This design was run with modified .lib files in place of the original ASAP7 PDK's. Gate delays, capacitances and power were changed (see the excerpt below), so these are not the results of the original ASAP7. The PDK's .lef, .gds and wire RC files are unchanged.

**src/rtl/sad_search_ctrl.sv**
```systemverilog
// Motion-search scheduler: issues one SAD job per candidate, tracks the minimum SAD/index, aborts on watchdog.
// Optional build macro SAD_SEARCH_EARLY_EXIT_EN stops the search as soon as a zero SAD is seen.
module sad_search_ctrl #(
    parameter int NUM_CAND = 16,
    parameter int SAD_W    = 16,
    parameter int TIMEOUT  = 1024,
    parameter int IDX_W    = $clog2(NUM_CAND)
) (
    input  logic             clk,
    input  logic             rst,
    input  logic             start,
    output logic             sad_go,
    output logic [IDX_W-1:0] sad_cand,
    input  logic             sad_done,
    input  logic [SAD_W-1:0] sad_val,
    output logic             busy,
    output logic             done,
    output logic             err,
    output logic [IDX_W-1:0] best_idx,
    output logic [SAD_W-1:0] best_sad
);

    localparam int WD_W = $clog2(TIMEOUT + 1);

    localparam logic [2:0] S_IDLE  = 3'd0;
    localparam logic [2:0] S_ISSUE = 3'd1;
    localparam logic [2:0] S_WAIT  = 3'd2;
    localparam logic [2:0] S_CMP   = 3'd3;
    localparam logic [2:0] S_FIN   = 3'd4;

    localparam logic [IDX_W-1:0] LAST_CAND  = IDX_W'(NUM_CAND - 1);
    localparam logic [WD_W-1:0]  WD_EXPIRED = WD_W'(TIMEOUT);

`ifdef SAD_SEARCH_EARLY_EXIT_EN
    localparam logic EARLY_EXIT = 1'b1;
`else
    localparam logic EARLY_EXIT = 1'b0;
`endif

    logic [2:0]       state_q,    state_d;
    logic [IDX_W-1:0] cand_q,     cand_d;
    logic [WD_W-1:0]  wdog_q,     wdog_d;
    logic [SAD_W-1:0] cur_sad_q,  cur_sad_d;
    logic [IDX_W-1:0] best_idx_q, best_idx_d;
    logic [SAD_W-1:0] best_sad_q, best_sad_d;
    logic             err_q,      err_d;
    logic             sad_go_q,   sad_go_d;
    logic             done_q,     done_d;
    logic             busy_q,     busy_d;

    // Strict comparison so that ties keep the earlier (lower) candidate index.
    function automatic logic is_better(input logic [SAD_W-1:0] cand_sad,
                                       input logic [SAD_W-1:0] ref_sad);
        return (cand_sad < ref_sad);
    endfunction

    // Next-state, datapath and output-decode logic for the search sequencer.
    always_comb begin
        state_d    = state_q;
        cand_d     = cand_q;
        wdog_d     = wdog_q;
        cur_sad_d  = cur_sad_q;
        best_idx_d = best_idx_q;
        best_sad_d = best_sad_q;
        err_d      = err_q;

        case (state_q)
            S_IDLE: begin
                if (start) begin
                    state_d    = S_ISSUE;
                    cand_d     = '0;
                    best_sad_d = '1;
                    best_idx_d = '0;
                    err_d      = 1'b0;
                end else begin
                    state_d = S_IDLE;
                end
            end
            S_ISSUE: begin
                wdog_d  = '0;
                state_d = S_WAIT;
            end
            S_WAIT: begin
                // A result arriving on the expiry cycle still wins over the abort.
                if (sad_done) begin
                    cur_sad_d = sad_val;
                    state_d   = S_CMP;
                end else begin
                    wdog_d = wdog_q + WD_W'(1);
                    if ((wdog_q + WD_W'(1)) == WD_EXPIRED) begin
                        err_d   = 1'b1;
                        state_d = S_FIN;
                    end else begin
                        state_d = S_WAIT;
                    end
                end
            end
            S_CMP: begin
                if (is_better(cur_sad_q, best_sad_q)) begin
                    best_sad_d = cur_sad_q;
                    best_idx_d = cand_q;
                end else begin
                    best_sad_d = best_sad_q;
                end
                if ((cand_q == LAST_CAND) || (EARLY_EXIT && (cur_sad_q == '0))) begin
                    state_d = S_FIN;
                end else begin
                    cand_d  = cand_q + IDX_W'(1);
                    state_d = S_ISSUE;
                end
            end
            S_FIN: begin
                state_d = S_IDLE;
            end
            default: begin
                state_d = S_IDLE;
            end
        endcase

        // Outputs are decoded from the next state so they can be driven straight from flops.
        sad_go_d = (state_d == S_ISSUE);
        done_d   = (state_d == S_FIN);
        busy_d   = (state_d != S_IDLE);
    end

    // State and output registers with synchronous reset.
    always_ff @(posedge clk) begin
        if (rst) begin
            state_q    <= S_IDLE;
            cand_q     <= '0;
            wdog_q     <= '0;
            cur_sad_q  <= '0;
            best_idx_q <= '0;
            best_sad_q <= '0;
            err_q      <= 1'b0;
            sad_go_q   <= 1'b0;
            done_q     <= 1'b0;
            busy_q     <= 1'b0;
        end else begin
            state_q    <= state_d;
            cand_q     <= cand_d;
            wdog_q     <= wdog_d;
            cur_sad_q  <= cur_sad_d;
            best_idx_q <= best_idx_d;
            best_sad_q <= best_sad_d;
            err_q      <= err_d;
            sad_go_q   <= sad_go_d;
            done_q     <= done_d;
            busy_q     <= busy_d;
        end
    end

    assign sad_go   = sad_go_q;
    assign sad_cand = cand_q;
    assign busy     = busy_q;
    assign done     = done_q;
    assign err      = err_q;
    assign best_idx = best_idx_q;
    assign best_sad = best_sad_q;

endmodule
```
**config.mk**
```make
export PLATFORM = asap7
export DESIGN_NAME = sad_search_ctrl
export DESIGN_NICKNAME = d
export VERILOG_FILES = /design/src/rtl/sad_search_ctrl.sv
export SDC_FILE = /design/constraint.sdc
export NUM_CORES = 1
export LEC_CHECK = 0
export BUFFER_PORTS_ARGS = -buffer_cell BUFx2_ASAP7_75t_R
export CORE_MARGIN = 1
export CORE_UTILIZATION = 58
export CORNER = TC
export DETAILED_ROUTE_END_ITERATION = 10
export GPL_ROUTABILITY_DRIVEN = 0
export GPL_TIMING_DRIVEN = 0
export PLACE_DENSITY = 0.82
export SLEW_MARGIN = 15
export SYNTH_ARGS = -nofsm -noshare
export SYNTH_HDL_FRONTEND = slang
export SYNTH_SLANG_ARGS = --single-unit
export TC_NLDM_LIB_FILES = /design/modified/asap7sc7p5t_AO_RVT_TT_nldm_211120.lib /design/modified/asap7sc7p5t_INVBUF_RVT_TT_nldm_220122.lib /design/modified/asap7sc7p5t_OA_RVT_TT_nldm_211120.lib /design/modified/asap7sc7p5t_SIMPLE_RVT_TT_nldm_211120.lib /design/modified/asap7sc7p5t_SEQ_RVT_TT_nldm_220123.lib
```
**constraint.sdc**
```tcl
# times in ps, capacitances in fF
create_clock -name clk -period 402 [get_ports clk]
set_clock_uncertainty 20 [all_clocks]
set_input_delay 60.3 -clock clk [delete_from_list [all_inputs] [get_ports clk]]
set_output_delay 60.3 -clock clk [all_outputs]
set_load 5 [all_outputs]
```
**asap7_excerpts/config.mk**
```make
# From asap7/config.mk (excerpt)
# The design's config.mk overrides what is set with ?=.
export DONT_USE_CELLS          = *x1p*_ASAP7* *xp*_ASAP7*
export DONT_USE_CELLS          += SDF* ICG*
export IO_PLACER_H             ?= M4
export IO_PLACER_V             ?= M5
export MIN_ROUTING_LAYER       ?= M2
export MIN_CLK_ROUTING_LAYER   ?= M4
export MAX_ROUTING_LAYER       ?= M7
```
**asap7_excerpts/tech.lef**
```lef
# From asap7/lef/asap7_tech_1x_201209.lef (excerpt)
LAYER M1
  TYPE ROUTING ;
  DIRECTION VERTICAL ;
  PITCH 0.036 ;
  WIDTH 0.018 ;
END M1
LAYER M2
  TYPE ROUTING ;
  DIRECTION HORIZONTAL ;
  WIDTH 0.018 ;
  PITCH 0.045 0.036 ;
END M2
LAYER M3
  TYPE ROUTING ;
  DIRECTION VERTICAL ;
  PITCH 0.036 ;
  WIDTH 0.018 ;
END M3
LAYER M4
  TYPE ROUTING ;
  DIRECTION HORIZONTAL ;
  PITCH 0.048 ;
  WIDTH 0.024 ;
END M4
LAYER M5
  TYPE ROUTING ;
  DIRECTION VERTICAL ;
  PITCH 0.048 ;
  WIDTH 0.024 ;
END M5
LAYER M6
  TYPE ROUTING ;
  DIRECTION HORIZONTAL ;
  PITCH 0.064 ;
  WIDTH 0.032 ;
END M6
LAYER M7
  TYPE ROUTING ;
  DIRECTION VERTICAL ;
  PITCH 0.064 ;
  WIDTH 0.032 ;
  TYPE ROUTING ;
  DIRECTION VERTICAL ;
END M7
# From asap7/lef/asap7sc7p5t_28_R_1x_220121a.lef (excerpt)
SITE asap7sc7p5t
  CLASS CORE ;
  SIZE 0.054 BY 0.270 ;
END asap7sc7p5t
```
**asap7_excerpts/setRC.tcl**
```tcl
# From asap7/setRC.tcl (excerpt)
# Resistance in kohm and capacitance in fF, per um of wire. Final timing uses extracted values instead.
set_layer_rc -layer M2 -resistance 4.62311E-02 -capacitance 1.84542E-01
set_layer_rc -layer M3 -resistance 3.63251E-02 -capacitance 1.53955E-01
set_layer_rc -layer M4 -resistance 2.03083E-02 -capacitance 1.89434E-01
set_layer_rc -layer M5 -resistance 1.93005E-02 -capacitance 1.71593E-01
set_layer_rc -layer M6 -resistance 1.18619E-02 -capacitance 1.76146E-01
set_layer_rc -layer M7 -resistance 1.25311E-02 -capacitance 1.47030E-01
set_wire_rc -signal -resistance 3.23151E-02 -capacitance 1.73323E-01
set_wire_rc -clock -resistance 5.13971E-02 -capacitance 1.44549E-01
```
**asap7_excerpts/modified/cells.lib**
```liberty
/* Modified .lib (not the original ASAP7 values) */
/* An excerpt, not the whole library; the values are the modified ones that the flow read. It holds,
   for a selection of cell families, the type with the most instances after synthesis (run 1). It
   also covers part of the worst setup path after layout (run 1). Delay tables are given for some
   arcs of that path, cut to the rows and columns near its slews and loads. Of an arc's conditions,
   only those that set its delay on the path are kept. The other tables are samples, cut to their
   first index points. All files have the units and conditions of the first. Other cells, attributes
   and tables are omitted. */
/* /design/modified/asap7sc7p5t_AO_RVT_TT_nldm_211120.lib (modified) */
library (asap7sc7p5t_AO_RVT_TT_nldm_211120) {
  delay_model : table_lookup;
  capacitive_load_unit (1,ff);
  leakage_power_unit : "1pW";
  time_unit : "1ps";
  voltage_unit : "1V";
  nom_voltage : 0.7;
  lu_table_template (delay_template_7x7_x1) {
    variable_1 : input_net_transition;
    variable_2 : total_output_net_capacitance;
  }
  power_lut_template (power_template_7x7_x1) {
    variable_1 : input_transition_time;
    variable_2 : total_output_net_capacitance;
  }
  cell (AO21x1_ASAP7_75t_R) {
    area : 0.08748;
    leakage_power () {
      value : 82.5064;
    }
    pin (Y) {
      direction : output;
      function : "(A1 * A2) + (B)";
      timing () {
        related_pin : "A1";
        timing_sense : positive_unate;
        timing_type : combinational;
        cell_rise (delay_template_7x7_x1) {
          index_1 ("5, 10, 20");
          index_2 ("0.72, 1.44");
          values ( \
            "17.5016, 20.9368", \
            "18.6646, 22.098", \
            "20.8007, 24.2378" \
          );
        }
      }
      internal_power () {
        related_pin : "B";
        when : "(!A1 * !A2)";
        rise_power (power_template_7x7_x1) {
          index_1 ("5, 10, 20");
          index_2 ("0.72, 1.44");
          values ( \
            "0.0849005, 0.0883058", \
            "0.0814061, 0.0846191", \
            "0.0779822, 0.0806901" \
          );
        }
      }
    }
    pin (A1) {
      direction : input;
      capacitance : 0.544905;
      rise_capacitance : 0.544905;
      fall_capacitance : 0.536529;
    }
    pin (A2) {
      direction : input;
      capacitance : 0.55862;
      rise_capacitance : 0.55862;
      fall_capacitance : 0.558218;
    }
    pin (B) {
      direction : input;
      capacitance : 0.559322;
      rise_capacitance : 0.55322;
      fall_capacitance : 0.559322;
    }
  }
}
/* /design/modified/asap7sc7p5t_INVBUF_RVT_TT_nldm_220122.lib (modified) */
library (asap7sc7p5t_INVBUF_RVT_TT_nldm_211120) {
  lu_table_template (delay_template_7x7_x1) {
    variable_1 : input_net_transition;
    variable_2 : total_output_net_capacitance;
  }
  cell (BUFx2_ASAP7_75t_R) {
    area : 0.0729;
    leakage_power () {
      value : 91.4054;
    }
    pin (Y) {
      direction : output;
      function : "A";
      timing () {
        related_pin : "A";
        timing_sense : positive_unate;
        timing_type : combinational;
        cell_rise (delay_template_7x7_x1) {
          index_1 ("5, 10");
          index_2 ("1.44, 2.88");
          values ( \
            "10.2835, 12.2968", \
            "11.3629, 13.334" \
          );
        }
      }
    }
    pin (A) {
      direction : input;
      capacitance : 0.566336;
      rise_capacitance : 0.566336;
      fall_capacitance : 0.566284;
    }
  }
  cell (INVx1_ASAP7_75t_R) {
    area : 0.04374;
    leakage_power () {
      value : 65.4833;
    }
    pin (Y) {
      direction : output;
      function : "!A";
      timing () {
        related_pin : "A";
        timing_sense : negative_unate;
        timing_type : combinational;
        cell_rise (delay_template_7x7_x1) {
          index_1 ("5, 10");
          index_2 ("0.72, 1.44, 2.88");
          values ( \
            "6.63086, 9.4476, 14.9525", \
            "8.35139, 11.1513, 16.6204" \
          );
        }
      }
    }
    pin (A) {
      direction : input;
      capacitance : 0.446348;
      rise_capacitance : 0.446348;
      fall_capacitance : 0.446146;
    }
  }
}
/* /design/modified/asap7sc7p5t_OA_RVT_TT_nldm_211120.lib (modified) */
library (asap7sc7p5t_OA_RVT_TT_nldm_211120) {
  lu_table_template (delay_template_7x7_x1) {
    variable_1 : input_net_transition;
    variable_2 : total_output_net_capacitance;
  }
  power_lut_template (power_template_7x7_x1) {
    variable_1 : input_transition_time;
    variable_2 : total_output_net_capacitance;
  }
  cell (OA211x2_ASAP7_75t_R) {
    area : 0.11664;
    leakage_power () {
      value : 205.98;
    }
    pin (Y) {
      direction : output;
      function : "(A1 * B * C) + (A2 * B * C)";
      internal_power () {
        related_pin : "C";
        when : "(!A1 * A2 * B)";
        rise_power (power_template_7x7_x1) {
          index_1 ("5, 10, 20");
          index_2 ("1.44, 2.88");
          values ( \
            "0.198872, 0.205404", \
            "0.196789, 0.203468", \
            "0.195305, 0.201472" \
          );
        }
      }
    }
    pin (A1) {
      direction : input;
      capacitance : 0.395355;
      rise_capacitance : 0.39133;
      fall_capacitance : 0.395355;
    }
    pin (A2) {
      direction : input;
      capacitance : 0.418695;
      rise_capacitance : 0.418487;
      fall_capacitance : 0.418695;
    }
    pin (B) {
      direction : input;
      capacitance : 0.318988;
      rise_capacitance : 0.318988;
      fall_capacitance : 0.313915;
    }
    pin (C) {
      direction : input;
      capacitance : 0.327608;
      rise_capacitance : 0.327608;
      fall_capacitance : 0.320643;
    }
  }
  cell (OA21x2_ASAP7_75t_R) {
    area : 0.10206;
    pin (Y) {
      direction : output;
      function : "(A1 * B) + (A2 * B)";
      timing () {
        related_pin : "B";
        timing_sense : positive_unate;
        timing_type : combinational;
        when : "(A1 * !A2)";
        cell_fall (delay_template_7x7_x1) {
          index_1 ("20, 40");
          index_2 ("1.44, 2.88");
          values ( \
            "16.2845, 18.4635", \
            "20.728, 22.9898" \
          );
        }
      }
    }
    pin (A1) {
      direction : input;
      capacitance : 0.449294;
      rise_capacitance : 0.443187;
      fall_capacitance : 0.449294;
    }
    pin (A2) {
      direction : input;
      capacitance : 0.473762;
      rise_capacitance : 0.472978;
      fall_capacitance : 0.473762;
    }
    pin (B) {
      direction : input;
      capacitance : 0.46385;
      rise_capacitance : 0.46385;
      fall_capacitance : 0.45774;
    }
  }
}
/* /design/modified/asap7sc7p5t_SIMPLE_RVT_TT_nldm_211120.lib (modified) */
library (asap7sc7p5t_SIMPLE_RVT_TT_nldm_211120) {
  lu_table_template (delay_template_7x7_x1) {
    variable_1 : input_net_transition;
    variable_2 : total_output_net_capacitance;
  }
  cell (AND2x2_ASAP7_75t_R) {
    area : 0.08748;
    leakage_power () {
      value : 184.237;
    }
    pin (Y) {
      direction : output;
      function : "(A * B)";
      timing () {
        related_pin : "A";
        timing_sense : positive_unate;
        timing_type : combinational;
        cell_rise (delay_template_7x7_x1) {
          index_1 ("5, 10");
          index_2 ("1.44, 2.88");
          values ( \
            "14.52, 17.1975", \
            "15.4251, 18.0945" \
          );
        }
      }
    }
    pin (A) {
      direction : input;
      capacitance : 0.386661;
      rise_capacitance : 0.386661;
      fall_capacitance : 0.376082;
    }
    pin (B) {
      direction : input;
      capacitance : 0.421058;
      rise_capacitance : 0.42082;
      fall_capacitance : 0.421058;
    }
  }
  cell (MAJx2_ASAP7_75t_R) {
    area : 0.13122;
    leakage_power () {
      value : 171.078;
    }
    pin (Y) {
      direction : output;
      function : "(A * B) + (A * C) + (B * C)";
      timing () {
        related_pin : "A";
        timing_sense : positive_unate;
        timing_type : combinational;
        cell_rise (delay_template_7x7_x1) {
          index_1 ("5, 10, 20");
          index_2 ("1.44, 2.88");
          values ( \
            "14.3923, 16.9462", \
            "15.372, 17.9208", \
            "17.5203, 20.0591" \
          );
        }
      }
    }
    pin (A) {
      direction : input;
      capacitance : 0.591642;
      rise_capacitance : 0.591281;
      fall_capacitance : 0.591642;
    }
    pin (B) {
      direction : input;
      capacitance : 1.11643;
      rise_capacitance : 1.10758;
      fall_capacitance : 1.11643;
    }
    pin (C) {
      direction : input;
      capacitance : 0.94942;
      rise_capacitance : 0.94942;
      fall_capacitance : 0.948596;
    }
  }
  cell (NAND2x1_ASAP7_75t_R) {
    area : 0.08748;
    leakage_power () {
      value : 116.781;
    }
    pin (Y) {
      direction : output;
      function : "(!A) + (!B)";
      timing () {
        related_pin : "A";
        timing_sense : negative_unate;
        timing_type : combinational;
        cell_rise (delay_template_7x7_x1) {
          index_1 ("5, 10");
          index_2 ("0.72, 1.44, 2.88");
          values ( \
            "8.30168, 10.673, 15.2982", \
            "9.674, 12.1232, 16.733" \
          );
        }
      }
    }
    pin (A) {
      direction : input;
      capacitance : 0.940674;
      rise_capacitance : 0.940674;
      fall_capacitance : 0.906272;
    }
    pin (B) {
      direction : input;
      capacitance : 0.940814;
      rise_capacitance : 0.939401;
      fall_capacitance : 0.940814;
    }
  }
  cell (NOR2x1_ASAP7_75t_R) {
    area : 0.08748;
    leakage_power () {
      value : 65.6502;
    }
    pin (Y) {
      direction : output;
      function : "(!A * !B)";
    }
    pin (A) {
      direction : input;
      capacitance : 0.871183;
      rise_capacitance : 0.838456;
      fall_capacitance : 0.871183;
    }
    pin (B) {
      direction : input;
      capacitance : 0.884947;
      rise_capacitance : 0.884947;
      fall_capacitance : 0.882798;
    }
  }
  cell (NOR2x2_ASAP7_75t_R) {
    area : 0.1458;
    pin (Y) {
      direction : output;
      function : "(!A * !B)";
      timing () {
        related_pin : "B";
        timing_sense : negative_unate;
        timing_type : combinational;
        cell_rise (delay_template_7x7_x1) {
          index_1 ("5, 10");
          index_2 ("1.44, 2.88");
          values ( \
            "9.3474, 12.6008", \
            "11.0779, 14.4182" \
          );
        }
      }
    }
    pin (A) {
      direction : input;
      capacitance : 1.67979;
      rise_capacitance : 1.6205;
      fall_capacitance : 1.67979;
    }
    pin (B) {
      direction : input;
      capacitance : 1.78422;
      rise_capacitance : 1.78422;
      fall_capacitance : 1.77786;
    }
  }
  cell (OR2x2_ASAP7_75t_R) {
    area : 0.08748;
    pin (Y) {
      direction : output;
      function : "(A) + (B)";
      timing () {
        related_pin : "A";
        timing_sense : positive_unate;
        timing_type : combinational;
        cell_fall (delay_template_7x7_x1) {
          index_1 ("20, 40, 80");
          index_2 ("1.44, 2.88, 5.76");
          values ( \
            "31.3598, 35.2993, 41.8386", \
            "36.7044, 40.6771, 47.2883", \
            "44.5367, 48.7442, 55.5501" \
          );
        }
      }
    }
    pin (A) {
      direction : input;
      capacitance : 0.410441;
      rise_capacitance : 0.401321;
      fall_capacitance : 0.410441;
    }
    pin (B) {
      direction : input;
      capacitance : 0.421819;
      rise_capacitance : 0.421819;
      fall_capacitance : 0.420843;
    }
  }
  cell (OR3x1_ASAP7_75t_R) {
    area : 0.08748;
    leakage_power () {
      value : 125.459;
    }
    pin (Y) {
      direction : output;
      function : "(A) + (B) + (C)";
      timing () {
        related_pin : "A";
        timing_sense : positive_unate;
        timing_type : combinational;
        cell_fall (delay_template_7x7_x1) {
          index_1 ("20, 40");
          index_2 ("2.88, 5.76");
          values ( \
            "45.0302, 56.8857", \
            "51.49, 63.3135" \
          );
        }
      }
      timing () {
        related_pin : "B";
        timing_sense : positive_unate;
        timing_type : combinational;
        cell_fall (delay_template_7x7_x1) {
          index_1 ("5, 10, 20");
          index_2 ("2.88, 5.76");
          values ( \
            "42.489, 54.3282", \
            "43.8081, 55.6449", \
            "46.5607, 58.3994" \
          );
        }
      }
    }
    pin (A) {
      direction : input;
      capacitance : 0.479122;
      rise_capacitance : 0.479122;
      fall_capacitance : 0.477424;
    }
    pin (B) {
      direction : input;
      capacitance : 0.44798;
      rise_capacitance : 0.438812;
      fall_capacitance : 0.44798;
    }
    pin (C) {
      direction : input;
      capacitance : 0.448212;
      rise_capacitance : 0.438188;
      fall_capacitance : 0.448212;
    }
  }
  cell (OR5x1_ASAP7_75t_R) {
    area : 0.11664;
    pin (Y) {
      direction : output;
      function : "(A) + (B) + (C) + (D) + (E)";
      timing () {
        related_pin : "E";
        timing_sense : positive_unate;
        timing_type : combinational;
        cell_fall (delay_template_7x7_x1) {
          index_1 ("20, 40");
          index_2 ("1.44, 2.88, 5.76");
          values ( \
            "60.882, 69.2539, 82.8921", \
            "64.613, 72.973, 86.6095" \
          );
        }
      }
    }
    pin (A) {
      direction : input;
      capacitance : 0.418495;
      rise_capacitance : 0.418495;
      fall_capacitance : 0.417391;
    }
    pin (B) {
      direction : input;
      capacitance : 0.38043;
      rise_capacitance : 0.371106;
      fall_capacitance : 0.38043;
    }
    pin (C) {
      direction : input;
      capacitance : 0.379085;
      rise_capacitance : 0.369494;
      fall_capacitance : 0.379085;
    }
    pin (D) {
      direction : input;
      capacitance : 0.379595;
      rise_capacitance : 0.370203;
      fall_capacitance : 0.379595;
    }
    pin (E) {
      direction : input;
      capacitance : 0.409815;
      rise_capacitance : 0.399742;
      fall_capacitance : 0.409815;
    }
  }
  cell (XNOR2x2_ASAP7_75t_R) {
    area : 0.16038;
    leakage_power () {
      value : 224.71;
    }
    pin (Y) {
      direction : output;
      function : "(A * B) + (!A * !B)";
      timing () {
        related_pin : "A";
        timing_sense : positive_unate;
        timing_type : combinational;
        when : "B";
        cell_rise (delay_template_7x7_x1) {
          index_1 ("5, 10, 20");
          index_2 ("1.44, 2.88");
          values ( \
            "15.6409, 18.2805", \
            "16.4655, 19.1048", \
            "18.0713, 20.7018" \
          );
        }
      }
    }
    pin (A) {
      direction : input;
      capacitance : 0.81703;
      rise_capacitance : 0.81345;
      fall_capacitance : 0.81703;
    }
    pin (B) {
      direction : input;
      capacitance : 0.789892;
      rise_capacitance : 0.789892;
      fall_capacitance : 0.702047;
    }
  }
}
/* /design/modified/asap7sc7p5t_SEQ_RVT_TT_nldm_220123.lib (modified) */
library (asap7sc7p5t_SEQ_RVT_TT_nldm_220123) {
  lu_table_template (delay_template_7x7) {
    variable_1 : input_net_transition;
    variable_2 : total_output_net_capacitance;
  }
  power_lut_template (passive_power_template_7x1) {
    variable_1 : input_transition_time;
  }
  cell (DFFHQNx1_ASAP7_75t_R) {
    area : 0.2916;
    leakage_power () {
      value : 312.442;
    }
    pin (QN) {
      direction : output;
      function : "IQN";
      timing () {
        related_pin : "CLK";
        timing_sense : non_unate;
        timing_type : rising_edge;
        cell_fall (delay_template_7x7) {
          index_1 ("5, 10, 20, 40");
          index_2 ("2.88, 5.76, 11.52");
          values ( \
            "37.7247, 45.6776, 58.8818", \
            "38.8372, 46.7903, 59.9912", \
            "40.9308, 48.8858, 62.0914", \
            "44.5325, 52.489, 65.7043" \
          );
        }
      }
    }
    pin (CLK) {
      direction : input;
      capacitance : 0.455747;
      rise_capacitance : 0.455488;
      fall_capacitance : 0.455747;
      internal_power () {
        when : "(!D * !QN)";
        fall_power (passive_power_template_7x1) {
          index_1 ("5, 10, 20");
          values ( \
            "0.4935, 0.490548, 0.485475" \
          );
        }
      }
    }
    pin (D) {
      direction : input;
      capacitance : 0.536469;
      rise_capacitance : 0.536469;
      fall_capacitance : 0.533478;
    }
    ff (IQN,IQNN) {
      clocked_on : "CLK";
      next_state : "!D";
    }
  }
}
```
(results with the modified .lib)
== Use of the excerpt's cells after synthesis (run 1) ==
{| class="wikitable"
|+ Cells by type
! library cell !! number !! total area (um^2)
|-
| DFFHQNx1 || 57 || 16.621
|-
| INVx1 || 53 || 2.318
|-
| AO21x1 || 37 || 3.237
|-
| BUFx2 || 36 || 2.624
|-
| OR3x1 || 29 || 2.537
|-
| OR2x2 || 25 || 2.187
|-
| OA211x2 || 23 || 2.683
|-
| AND2x2 || 11 || 0.962
|-
| NAND2x1 || 11 || 0.962
|-
| XNOR2x2 || 8 || 1.283
|-
| OA21x2 || 8 || 0.816
|-
| NOR2x1 || 8 || 0.700
|-
| OR5x1 || 3 || 0.350
|-
| NOR2x2 || 2 || 0.292
|-
| MAJx2 || 1 || 0.131
|-
| types not in the excerpt (13) || 61 || 7.407
|-
| total || 373 || 45.111
|}

== Worst setup path after layout (run 1), arc by arc ==
Extracted parasitics: loads include the wires, and delays are computed at the effective capacitance, not at the whole load.

* Path type: register to register
* Launch clock arrival: 34.0 ps

{| class="wikitable"
|+ Arc by arc
! library cell !! arc !! transitions !! input wire delay (ps) !! input slew (ps) !! fanout !! load capacitance (fF) !! arc delay (ps)
|-
| DFFHQNx1 || CLK -> QN || rise -> fall || 0.0 || 16.5 || 4 || 3.34 || 41.3
|-
| OR3x1 || A -> Y || fall -> fall || 0.2 || 24.8 || 7 || 3.85 || 50.3
|-
| OR5x1 || E -> Y || fall -> fall || 0.5 || 39.2 || 5 || 3.30 || 74.7
|-
| OR2x2 || A -> Y || fall -> fall || 0.4 || 40.7 || 2 || 1.56 || 37.1
|-
| OR3x1 || B -> Y || fall -> fall || 0.1 || 14.0 || 3 || 3.29 || 46.4
|-
| OA21x2 || B -> Y || fall -> fall || 0.3 || 34.5 || 1 || 1.85 || 20.1
|-
| NOR2x2 || B -> Y || fall -> rise || 0.1 || 9.6 || 2 || 1.50 || 11.0
|-
| OR3x1 || B -> Y || rise -> rise || 0.2 || 14.5 || 1 || 0.64 || 19.1
|}

* Arrival: 335.9 ps
* Data required time: 408.4 ps
* Path slack: 72.5 ps

(results with the modified .lib)
==> qor.yml, run 1 <==
outcome: "completed"
drtIter0Drc: 56
avgSynthCellArea_um2: 0.121
fin_cells: 500
finalSetupViolations: 0
path_buf_inv: 0
endpoint_kind: "flip-flop"
cpMostUsedCell: "OR3x1"
yosysWarnings: 1
portBuffers: 47
wl_per_cell_um: 1.71
post_cts_resized: 0
synth_area_leaders: "DFFHQNx1 (37%), AO21x1 (7.2%), OA211x2 (5.9%)"
crit_type: "flip-flop to flip-flop"
critPathTopFamily: "simple AND/OR/NAND/NOR gates"
syn_inst: 373
fp.dieH_um: 10.8
switching_share_pct: 31.1
final_hold_viol_count: 0
crit_slowest_cell: "OR5x1"
synthArstFlopShare_pct: 0
ys_types: 28
cp_max_fo: 7
relSlewSlack_pct: 82.6
io_pins: 48
fmax_mhz: 3030
num_rows: 32
p_leak_nw: 52.6
required_ps: 408
synth_top_area_share_pct: 36.8
comb_power_share_pct: 28.6
ys_ff_latch: 57
ant_nets: 0
rsz0062_at_grt: "false"
syn2layout_area_growth_pct: 15.5
setup_slack_ps: 72.5
via_per_inst: 6.76
drive_gt1_share_pct: 41.3
synth_nets: 393
p_per_area_mw_per_mm2: 8260
grtUsageTotal_pct: 9.38
pwr-share-seq_pct: 40.5
max_stage_delay_ps: 75
synth_commonest_cells: "DFFHQNx1 (57), INVx1 (53), AO21x1 (37)"
synth_area_um2: 45.1
fillCellCount: 407
drv_slew: 0
irDropWorstVdd_mv: 2.22
dp_slack_ps: 74.5
drc: 0
grt_start_max_net_pins: 11
finalSetupTns_ps: 0
place_inst: 484
cts_setup_buffers: 0
wl_um: 854
cts.sinks: 57
dieArea_um2: 117
hp-class: "flip-flop to flip-flop"
cts_inserted_buffers: 9
worstPathArrival_ps: 336
cts_tree: "built"
clkSlewWorstSetupHoldPaths_ps: 18
maxCapViolations: 0
fin_crit_sh_pct: 82.0
gr-total-overflow: 0
switchingPower_w: 0.000134
synth_flop_cell: "DFFHQNx1"
first_global_vias: 3137
clk_latency_ps: 36
holdWs_ps: 22.9
synth_top_cell_by_area: "DFFHQNx1"
fin_util_pct: 68.9
via_count: 3380
hpwlAfterDp_um: 641
grt_pass1_wl_um: 1370
synth_most_common_cell: "DFFHQNx1"
ys_seq_area_share_pct: 36.8
p_int_w: 0.000296
finalCriticalPeriod_ps: 329
ctsHoldBuffers: 0
core_um2: 75.6
dr.pass1.iters: 4
start_util_pct: 59.7
tightest_slew_ps: 55.7
clockBufferDepth: 2
p_clk_share_pct: 30.9
die_x_um: 10.8
layout.nets: 451
startpoint_type: "flip-flop"
root_buffer: "BUFx2"
cp_cell_sequence: "OR3x1 > OR5x1 > OR2x2 > OR3x1 > OA21x2 > NOR2x2 > OR3x1"
ctsHtreeMaxLevel: 3
diodes: 0
[power groups by stage]
stage               Combinational, W  Clock [W]  Sequential, W
floorplan                   0.000100          0       0.000177
global placement            0.000122          0       0.000179
detailed placement          0.000123          0       0.000179
CTS                         0.000123   0.000133       0.000174
global route                0.000128   0.000139       0.000175
finish                      0.000123   0.000133       0.000174
[layer usage]
metal  wire length (um)  vias to the layer above  share of wire, %  global-route usage, %
M1                    -                     1368                 -                      -
M5                   34                        0               4.0                   3.11
M2                  314                     1784                37                   19.8
M3                  437                      186                51                   19.8
M7                    0                        -                 0                      0
M6                    0                        0                 0                      0
M4                   67                       42               7.8                   2.71
[stage by stage]
stage,power [W],area [um^2]
floorplan,0.000277,45.1
global placement,0.000301,50.4
detailed placement,0.000302,50.4
CTS,0.000431,52.1
global route,0.000442,52.1
finish,0.000430,52.1
[area by class of cell]
cell class                      count  area, um^2  share of cell area (%)
Buffer                             36        2.62                    5.04
Clock inverter                      2      0.0875                   0.168
Sequential cell                    57        16.6                    31.9
Clock buffer                       14        1.62                    3.11
Multi-Input combinational cell    227        23.5                    45.2
Timing Repair Buffer               47        3.43                    6.58
Inverter                           53        2.32                    4.45
Tap cell                           64        1.87                    3.58
[worst paths after layout]
| check | start | endpoint | slack [ps] | depth (start not counted) |
|---|---|---|---|---|
| setup / recovery | wdog_q[0]$_SDFFE_PP0P_ | busy$_SDFF_PP0_ | 73 | 7 |
| hold / removal | err$_SDFFE_PP0P_ | err$_SDFFE_PP0P_ | 23 | 1 |
| setup reg to reg | wdog_q[0]$_SDFFE_PP0P_ | busy$_SDFF_PP0_ | 73 | 7 |
| hold reg to reg | err$_SDFFE_PP0P_ | err$_SDFFE_PP0P_ | 23 | 1 |
[state kept, by name, indices dropped and copies added (netlist names)]
signal / flops
cur_sad_q: 16
err: 1
best_idx: 4
done: 1
wdog_q: 11
busy: 1
state_q: 2
best_sad: 16
sad_go: 1
sad_cand: 4
[placed cells by master (no fill, tap or decap)]
| master | instances |
|---|---|
| AO22x1 | 2 |
| BUFx2 | 92 |
| AOI21x1 | 9 |
| OAI21x1 | 20 |
| XNOR2x2 | 8 |
| AO21x1 | 37 |
| AND2x2 | 11 |
| OAI22x1 | 2 |
| OA222x2 | 1 |
| AOI211x1 | 2 |
| XOR2x2 | 3 |
| AO32x1 | 1 |
| OA21x2 | 8 |
| AO221x1 | 6 |
| AND3x1 | 7 |
| OR2x2 | 25 |
| INVx1 | 55 |
| OR4x1 | 6 |
| OR3x1 | 29 |
| MAJx2 | 1 |
| OA211x2 | 23 |
| NAND2x1 | 11 |
| BUFx8 | 2 |
| BUFx10 | 3 |
| OR5x1 | 3 |
| OA22x2 | 1 |
| NOR2x2 | 2 |
| DFFHQNx1 | 57 |
| AND4x1 | 1 |
| NOR2x1 | 8 |
[cell families (layout without fill, tap and decap cells)]
family          count (synthesis)  after routing  synth area share, %
simple gates                  103            103                 20.7
xor+xnor                       11             11                 3.91
flops                          57             57                 36.8
compound gates                112            112                 27.3
fa+ha+maj                       1              1                0.291
buf+inv                        89            152                 11.0
Power figures use the tool's default switching activity.
==> inputs of run 2 (changes only) <==
CORE_UTILIZATION = 52   (was 58)
PLACE_DENSITY = 0.78   (was 0.82)
clock period = 290 ps   (was 402 ps; I/O delays follow)
(results with the modified .lib)
==> run 2 against run 1 <==
Effect of this change:
- via count up 1.9%
- worst hold slack lost 20 ps
- sequential share of layout area down 0.99 points
- flip-flop and latch count unchanged
- sequential power up 39%
- cell area increased by 3.2%
- setup slack got worse by 68 ps
- global-route usage decreased by 0.43 points
- register-to-register slack lost 68 ps
- critical path type unchanged
- largest cell class unchanged
==> qor.yml, run 2 (synthesis gave the netlist of run 1 again) <==
outcome: "completed"
cts_inserted_buffers: 9  # unchanged
setup_slack_ps: 4.71  # -67.8 ps
die_x_um: 11.3  # +4.6%
dr.pass1.iters: 3  # -1
reg2reg_to: "best_sad[14]$_SDFFE_PP0P_"
drv_slew: 0  # unchanged
hold_end: "state_q[1]$_SDFF_PP0_"
drive_gt1_share_pct: 44.2  # +2.9 points
comb_power_share_pct: 30.2  # +1.6 points
cp_cell_sequence: "INVx3 > OR3x2 > OR2x2 > AO221x1 > AO22x2 > BUFx6f > BUFx12f > OR3x1 > OAI21x1"
start_util_pct: 52.9  # -6.8 points
drc: 0  # unchanged
fin_util_pct: 63.1  # -5.9 points
num_rows: 34  # +6.3%
wl_um: 897  # +5.0%
hp-class: "input port to flip-flop"
p_clk_share_pct: 29.7  # -1.2 points
endpoint_kind: "flip-flop"
switchingPower_w: 0.000193  # +44%
crit_slowest_cell: "OR3x2"
hold_start: "rst"
place_inst: 488  # +0.83%
root_buffer: "BUFx2"
r2r_cells: 9  # +2
regToRegStartpoint: "done$_SDFF_PP0_"
gr-total-overflow: 0  # unchanged
grtUsageTotal_pct: 8.95  # -0.43 points
fmax_mhz: 3510  # +15%
clockBufferDepth: 2  # unchanged
cts.sinks: 57  # unchanged
mostFrequentLayoutCell: "BUFx2"
dp_slack_ps: -36.0  # -111 ps
portBuffers: 47  # unchanged
final_hold_viol_count: 0  # unchanged
routed-wl-m3_um: 446  # +2.1%
startpoint_type: "flip-flop"
grt_pass1_wl_um: 1440  # +4.9%
dieArea_um2: 128  # +9.4%
grt_use_m2_pct: 19.6  # -0.24 points
drtIter0Drc: 64  # +14%
tightest_slew_ps: 51.7  # -4.05 ps
grt_busiest_layer: "M2"
first_global_vias: 3261  # +4.0%
wl_m2_um: 342  # +8.9%
io_pins: 48  # unchanged
clk_latency_ps: 36  # about the same
fin_cells: 518  # +3.6%
grt_start_max_net_pins: 11  # unchanged
fp.dieH_um: 11.3  # +4.6%
via_count: 3445  # +1.9%
p_leak_nw: 55.1  # +4.7%
cts_tree: "built"
cp_max_fo: 10  # +3
switching_share_pct: 32.1  # +1.0 points
fin_crit_sh_pct: 98.4  # +16 points
pwr-share-seq_pct: 40.1  # -0.4 points
ctsHtreeMaxLevel: 3  # unchanged
ant_nets: 0  # unchanged
diodes: 0  # unchanged
core_um2: 85.3  # +13%
p_per_area_mw_per_mm2: 11200  # +35%
final_cell_mix: "BUFx2 (88), DFFHQNx1 (57), INVx1 (52)"
grtUsagem3_pct: 18.4  # -1.3 points
finalCriticalPeriod_ps: 285  # -44.2 ps
ctsHoldBuffers: 0  # unchanged
total_power_w: 0.000601  # +40%
max_stage_delay_ps: 43  # -32 ps
relSlewSlack_pct: 83.9  # +1.3 points
p_int_w: 0.000408  # +38%
hpwlAfterDp_um: 646  # +0.80%
maxCapViolations: 0  # unchanged
syn2layout_area_growth_pct: 19.2
via_per_inst: 6.65  # -1.6%
finalSetupViolations: 0  # unchanged
finalSetupTns_ps: 0  # unchanged
clkSlewWorstSetupHoldPaths_ps: 20  # +3 ps
m4WireLength_um: 78  # +16%
irDropWorstVdd_mv: 3.34  # +51%
wl_per_cell_um: 1.73  # +1.4%
crit_type: "flip-flop to flip-flop"
rsz0062_at_grt: "true"
grt_use_m4_pct: 3.12  # +0.41 points
holdPathStages: 2  # +1
layout.nets: 465  # +3.1%
required_ps: 296  # -112 ps
worst-r2r-setup-slack_ps: 5  # -68 ps
worstPathArrival_ps: 291  # -44 ps
## run 2: changes by cell type in the layout (fill, tap and decap cells not counted)
cell,delta
AO22x1,-1
AO22x2,+1
BUFx10,-1
BUFx12f,+1
BUFx2,-4
BUFx3,+16
BUFx6f,+1
INVx1,-3
INVx3,+1
INVx4,+2
INVx5,+1
OR3x1,-1
OR3x2,+1
## run 2: how the worst max path moves through the flow
stage	start	endpoint	slack, ps	cells past startpoint
4_1_cts	wdog_q[1]$_SDFFE_PP0P_	busy$_SDFF_PP0_	0.5	7
3_3_place_gp	wdog_q[0]$_SDFFE_PP0P_	busy$_SDFF_PP0_	-35	7
3_5_place_dp	wdog_q[0]$_SDFFE_PP0P_	busy$_SDFF_PP0_	-36	7
5_1_grt	wdog_q[1]$_SDFFE_PP0P_	busy$_SDFF_PP0_	-4	7
6_report	done$_SDFF_PP0_	best_sad[14]$_SDFFE_PP0P_	5	9
2_1_floorplan	wdog_q[0]$_SDFFE_PP0P_	busy$_SDFF_PP0_	-16	7
## run 2: power by group through the flow
stage	clock, W	sequential (W)	combinational, W
2_1_floorplan	0	0.000245	0.000140
3_3_place_gp	0	0.000248	0.000172
3_5_place_dp	0	0.000248	0.000173
4_1_cts	0.000179	0.000241	0.000174
5_1_grt	0.000186	0.000242	0.000189
6_report	0.000179	0.000241	0.000181
## run 2: repair_timing
action	CTS	global route
resized for setup	1	4
pin swaps	6	10
setup endpoints to repair	30	16
setup buffers	6	8
## run 2: cell type report
| class | count | area, um^2 |
|---|---|---|
| plain buffers | 36 | 2.92 |
| clock buffers | 13 | 1.41 |
| clock inverters | 3 | 0.277 |
| fillers | 466 | 31.5 |
| inverters | 53 | 2.35 |
| multi-input cells | 227 | 23.6 |
| flip-flops and latches | 57 | 16.6 |
| well taps | 68 | 1.98 |
| repair buffers | 61 | 4.65 |
## run 2: worst max-delay path: cells and delay by family, from the launching register on
family / cells / cell delay, ps
AND/OR/NAND/NOR: 3 / 107
AO/OA/AOI/OAI: 3 / 71
flip-flops: 1 / 41
buffers and inverters: 3 / 32
## run 2: routing by layer
metal,vias up,share of wire (%)
M7,-,0
M3,171,50
M4,32,8.7
M6,0,0
M1,1396,-
M2,1846,38
M5,0,3.2
## run 2: metrics by stage
step	area, um^2	hold slack, ps
finish	53.8	2.78
CTS	52.9	3.12
global route	53.8	2.06
global placement	50.7	22.0
detailed placement	50.7	21.6
floorplan	45.2	20.1
==> inputs of run 3 (changes only) <==
RECOVER_POWER = 100   (was not set)
(results with the modified .lib)
==> run 3 against run 2 <==
Effect of this change:
- cell area is essentially flat
- first-iteration DRC count increased by 17%
- count of clock-buffer cells in the layout unchanged
- register-to-register slack barely moved
- worst hold slack improved by 0.16 ps
- utilization fell by 0.051 points
- sequential power is essentially flat
- sequential share of layout area about the same
- wire length shrank 0.11%
- critical endpoint is now busy$_SDFF_PP0_
==> qor.yml, run 3 (synthesis gave the netlist of run 1 again) <==
grt_start_max_net_pins: 11  # unchanged
place_inst: 488  # unchanged
endpoint_kind: "flip-flop"
final_cell_mix: "BUFx2 (91), DFFHQNx1 (57), INVx1 (52)"
hp-class: "input port to flip-flop"
root_buffer: "BUFx2"
ant_nets: 0  # unchanged
irDropWorstVdd_mv: 3.35  # +0.16%
fin_util_pct: 63.0  # about the same
p_int_w: 0.000407  # about the same
p_per_area_mw_per_mm2: 11200  # about the same
clk_latency_ps: 36  # about the same
wl_um: 896  # -0.11%
start_util_pct: 52.9  # unchanged
mostFrequentLayoutCell: "BUFx2"
hpwlAfterDp_um: 646  # unchanged
drive_gt1_share_pct: 44.2  # unchanged
finalSetupViolations: 0  # unchanged
fillCellCount: 465  # -0.21%
required_ps: 303  # +6 ps
grtUsageTotal_pct: 8.95  # unchanged
dp_slack_ps: -36.0  # unchanged
dieArea_um2: 128  # unchanged
finalCriticalPeriod_ps: 285  # +0.144 ps
first_global_vias: 3261  # unchanged
setup_slack_ps: 4.56  # -0.144 ps
switchingPower_w: 0.000193  # about the same
crit_type: "flip-flop to flip-flop"
drv_slew: 0  # unchanged
maxCapViolations: 0  # unchanged
grt_busiest_layer: "M2"
cts_inserted_buffers: 9  # unchanged
tightest_slew_ps: 51.3  # -0.344 ps
drc: 0  # unchanged
cts.sinks: 57  # unchanged
outcome: "completed"
via_per_inst: 6.67  # +0.23%
final_hold_viol_count: 0  # unchanged
cts_tree: "built"
fp.dieH_um: 11.3  # unchanged
fin_cells: 518  # unchanged
cp_max_fo: 3  # -7
pwr-share-seq_pct: 40.1  # about the same
wl_per_cell_um: 1.73  # -0.11%
worstPathArrival_ps: 298  # +7 ps
fin_crit_sh_pct: 98.4  # about the same
fin_area_um2: 53.7  # about the same
die_x_um: 11.3  # unchanged
holdWs_ps: 2.94  # +0.159 ps
p_leak_nw: 54.9  # -0.22%
p_clk_share_pct: 29.8  # about the same
comb_power_share_pct: 30.1  # about the same
relSlewSlack_pct: 84.0  # +0.11 points
diodes: 0  # unchanged
grt_use_m4_pct: 3.12  # unchanged
placed_area_um2: 50.7  # unchanged
fmax_mhz: 3500  # about the same
clockBufferDepth: 2  # unchanged
grt_pass1_wl_um: 1440  # unchanged
dr.pass1.iters: 4  # +1
io_pins: 48  # unchanged
rsz0062_at_grt: "true"
grt_use_m2_pct: 19.6  # unchanged
layout.nets: 465  # unchanged
portBuffers: 47  # unchanged
ctsHtreeMaxLevel: 3  # unchanged
startpoint_type: "flip-flop"
gr-total-overflow: 0  # unchanged
drtIter0Drc: 75  # +17%
clkSlewWorstSetupHoldPaths_ps: 20  # about the same
num_rows: 34  # unchanged
grtUsagem3_pct: 18.4  # unchanged
switching_share_pct: 32.1  # about the same
syn2layout_area_growth_pct: 19.1  # about the same
core_um2: 85.3  # unchanged
via_count: 3453  # +0.23%
[run 3: cell types whose count changed in the layout (fill, tap and decap cells not counted)]
cell / previous run / this run
BUFx3: 16 / 13
BUFx2: 88 / 91
[run 3: cell type report]
class | instances | area (um^2) | share of cell area [%]
Buffer | 36 | 2.92 | 5.43
Clock buffer | 13 | 1.41 | 2.63
Clock inverter | 3 | 0.277 | 0.515
Tap cell | 68 | 1.98 | 3.69
Multi-Input combinational cell | 227 | 23.6 | 43.9
Timing Repair Buffer | 61 | 4.61 | 8.57
Sequential cell | 57 | 16.6 | 30.9
Inverter | 53 | 2.35 | 4.37
[run 3: routing by layer]
layer	routed length, um	share of wire, %
M6	0	0
M4	90	10
M5	29	3.2
M3	444	50
M2	331	37
M7	0	0
[run 3: power by group through the flow]
stage	Clock [W]	Combinational, W	Sequential (W)
after global placement	0	0.000172	0.000248
after CTS	0.000179	0.000174	0.000241
after global routing	0.000186	0.000188	0.000242
final	0.000179	0.000181	0.000241
after detailed placement	0	0.000173	0.000248
after floorplan	0	0.000140	0.000245
[run 3: what timing repair did]
action                                  CTS  global route
pin swaps                                 6            10
hold buffers                              0             0
gates resized for setup                   1             4
endpoints found under the setup margin   30            16
setup buffers                             6             8
[run 3: through the flow]
step	setup TNS, ps	power [W]
floorplan	-95.9	0.000385
global placement	-348	0.000419
detailed placement	-369	0.000421
CTS	0	0.000593
global route	-4.30	0.000617
finish	0	0.000600
[run 3: path summary, 6_finish.rpt]
path / startpoint / endpoint / cells after the start / slack (ps)
worst min register to register: err$_SDFFE_PP0P_ / err$_SDFFE_PP0P_ / 1 / 22
worst max-delay path: wdog_q[1]$_SDFFE_PP0P_ / busy$_SDFF_PP0_ / 7 / 5
worst min-delay path: rst / state_q[1]$_SDFF_PP0_ / 2 / 3
worst max register to register: wdog_q[1]$_SDFFE_PP0P_ / busy$_SDFF_PP0_ / 7 / 5
[run 3: critical path: stages (launching register included)]
cell      delay (ps)
DFFHQNx1          38
OR3x1             40
OR5x1             61
OR4x1             50
AOI21x1           17
BUFx2             15
NOR2x2             9
OR3x1             32
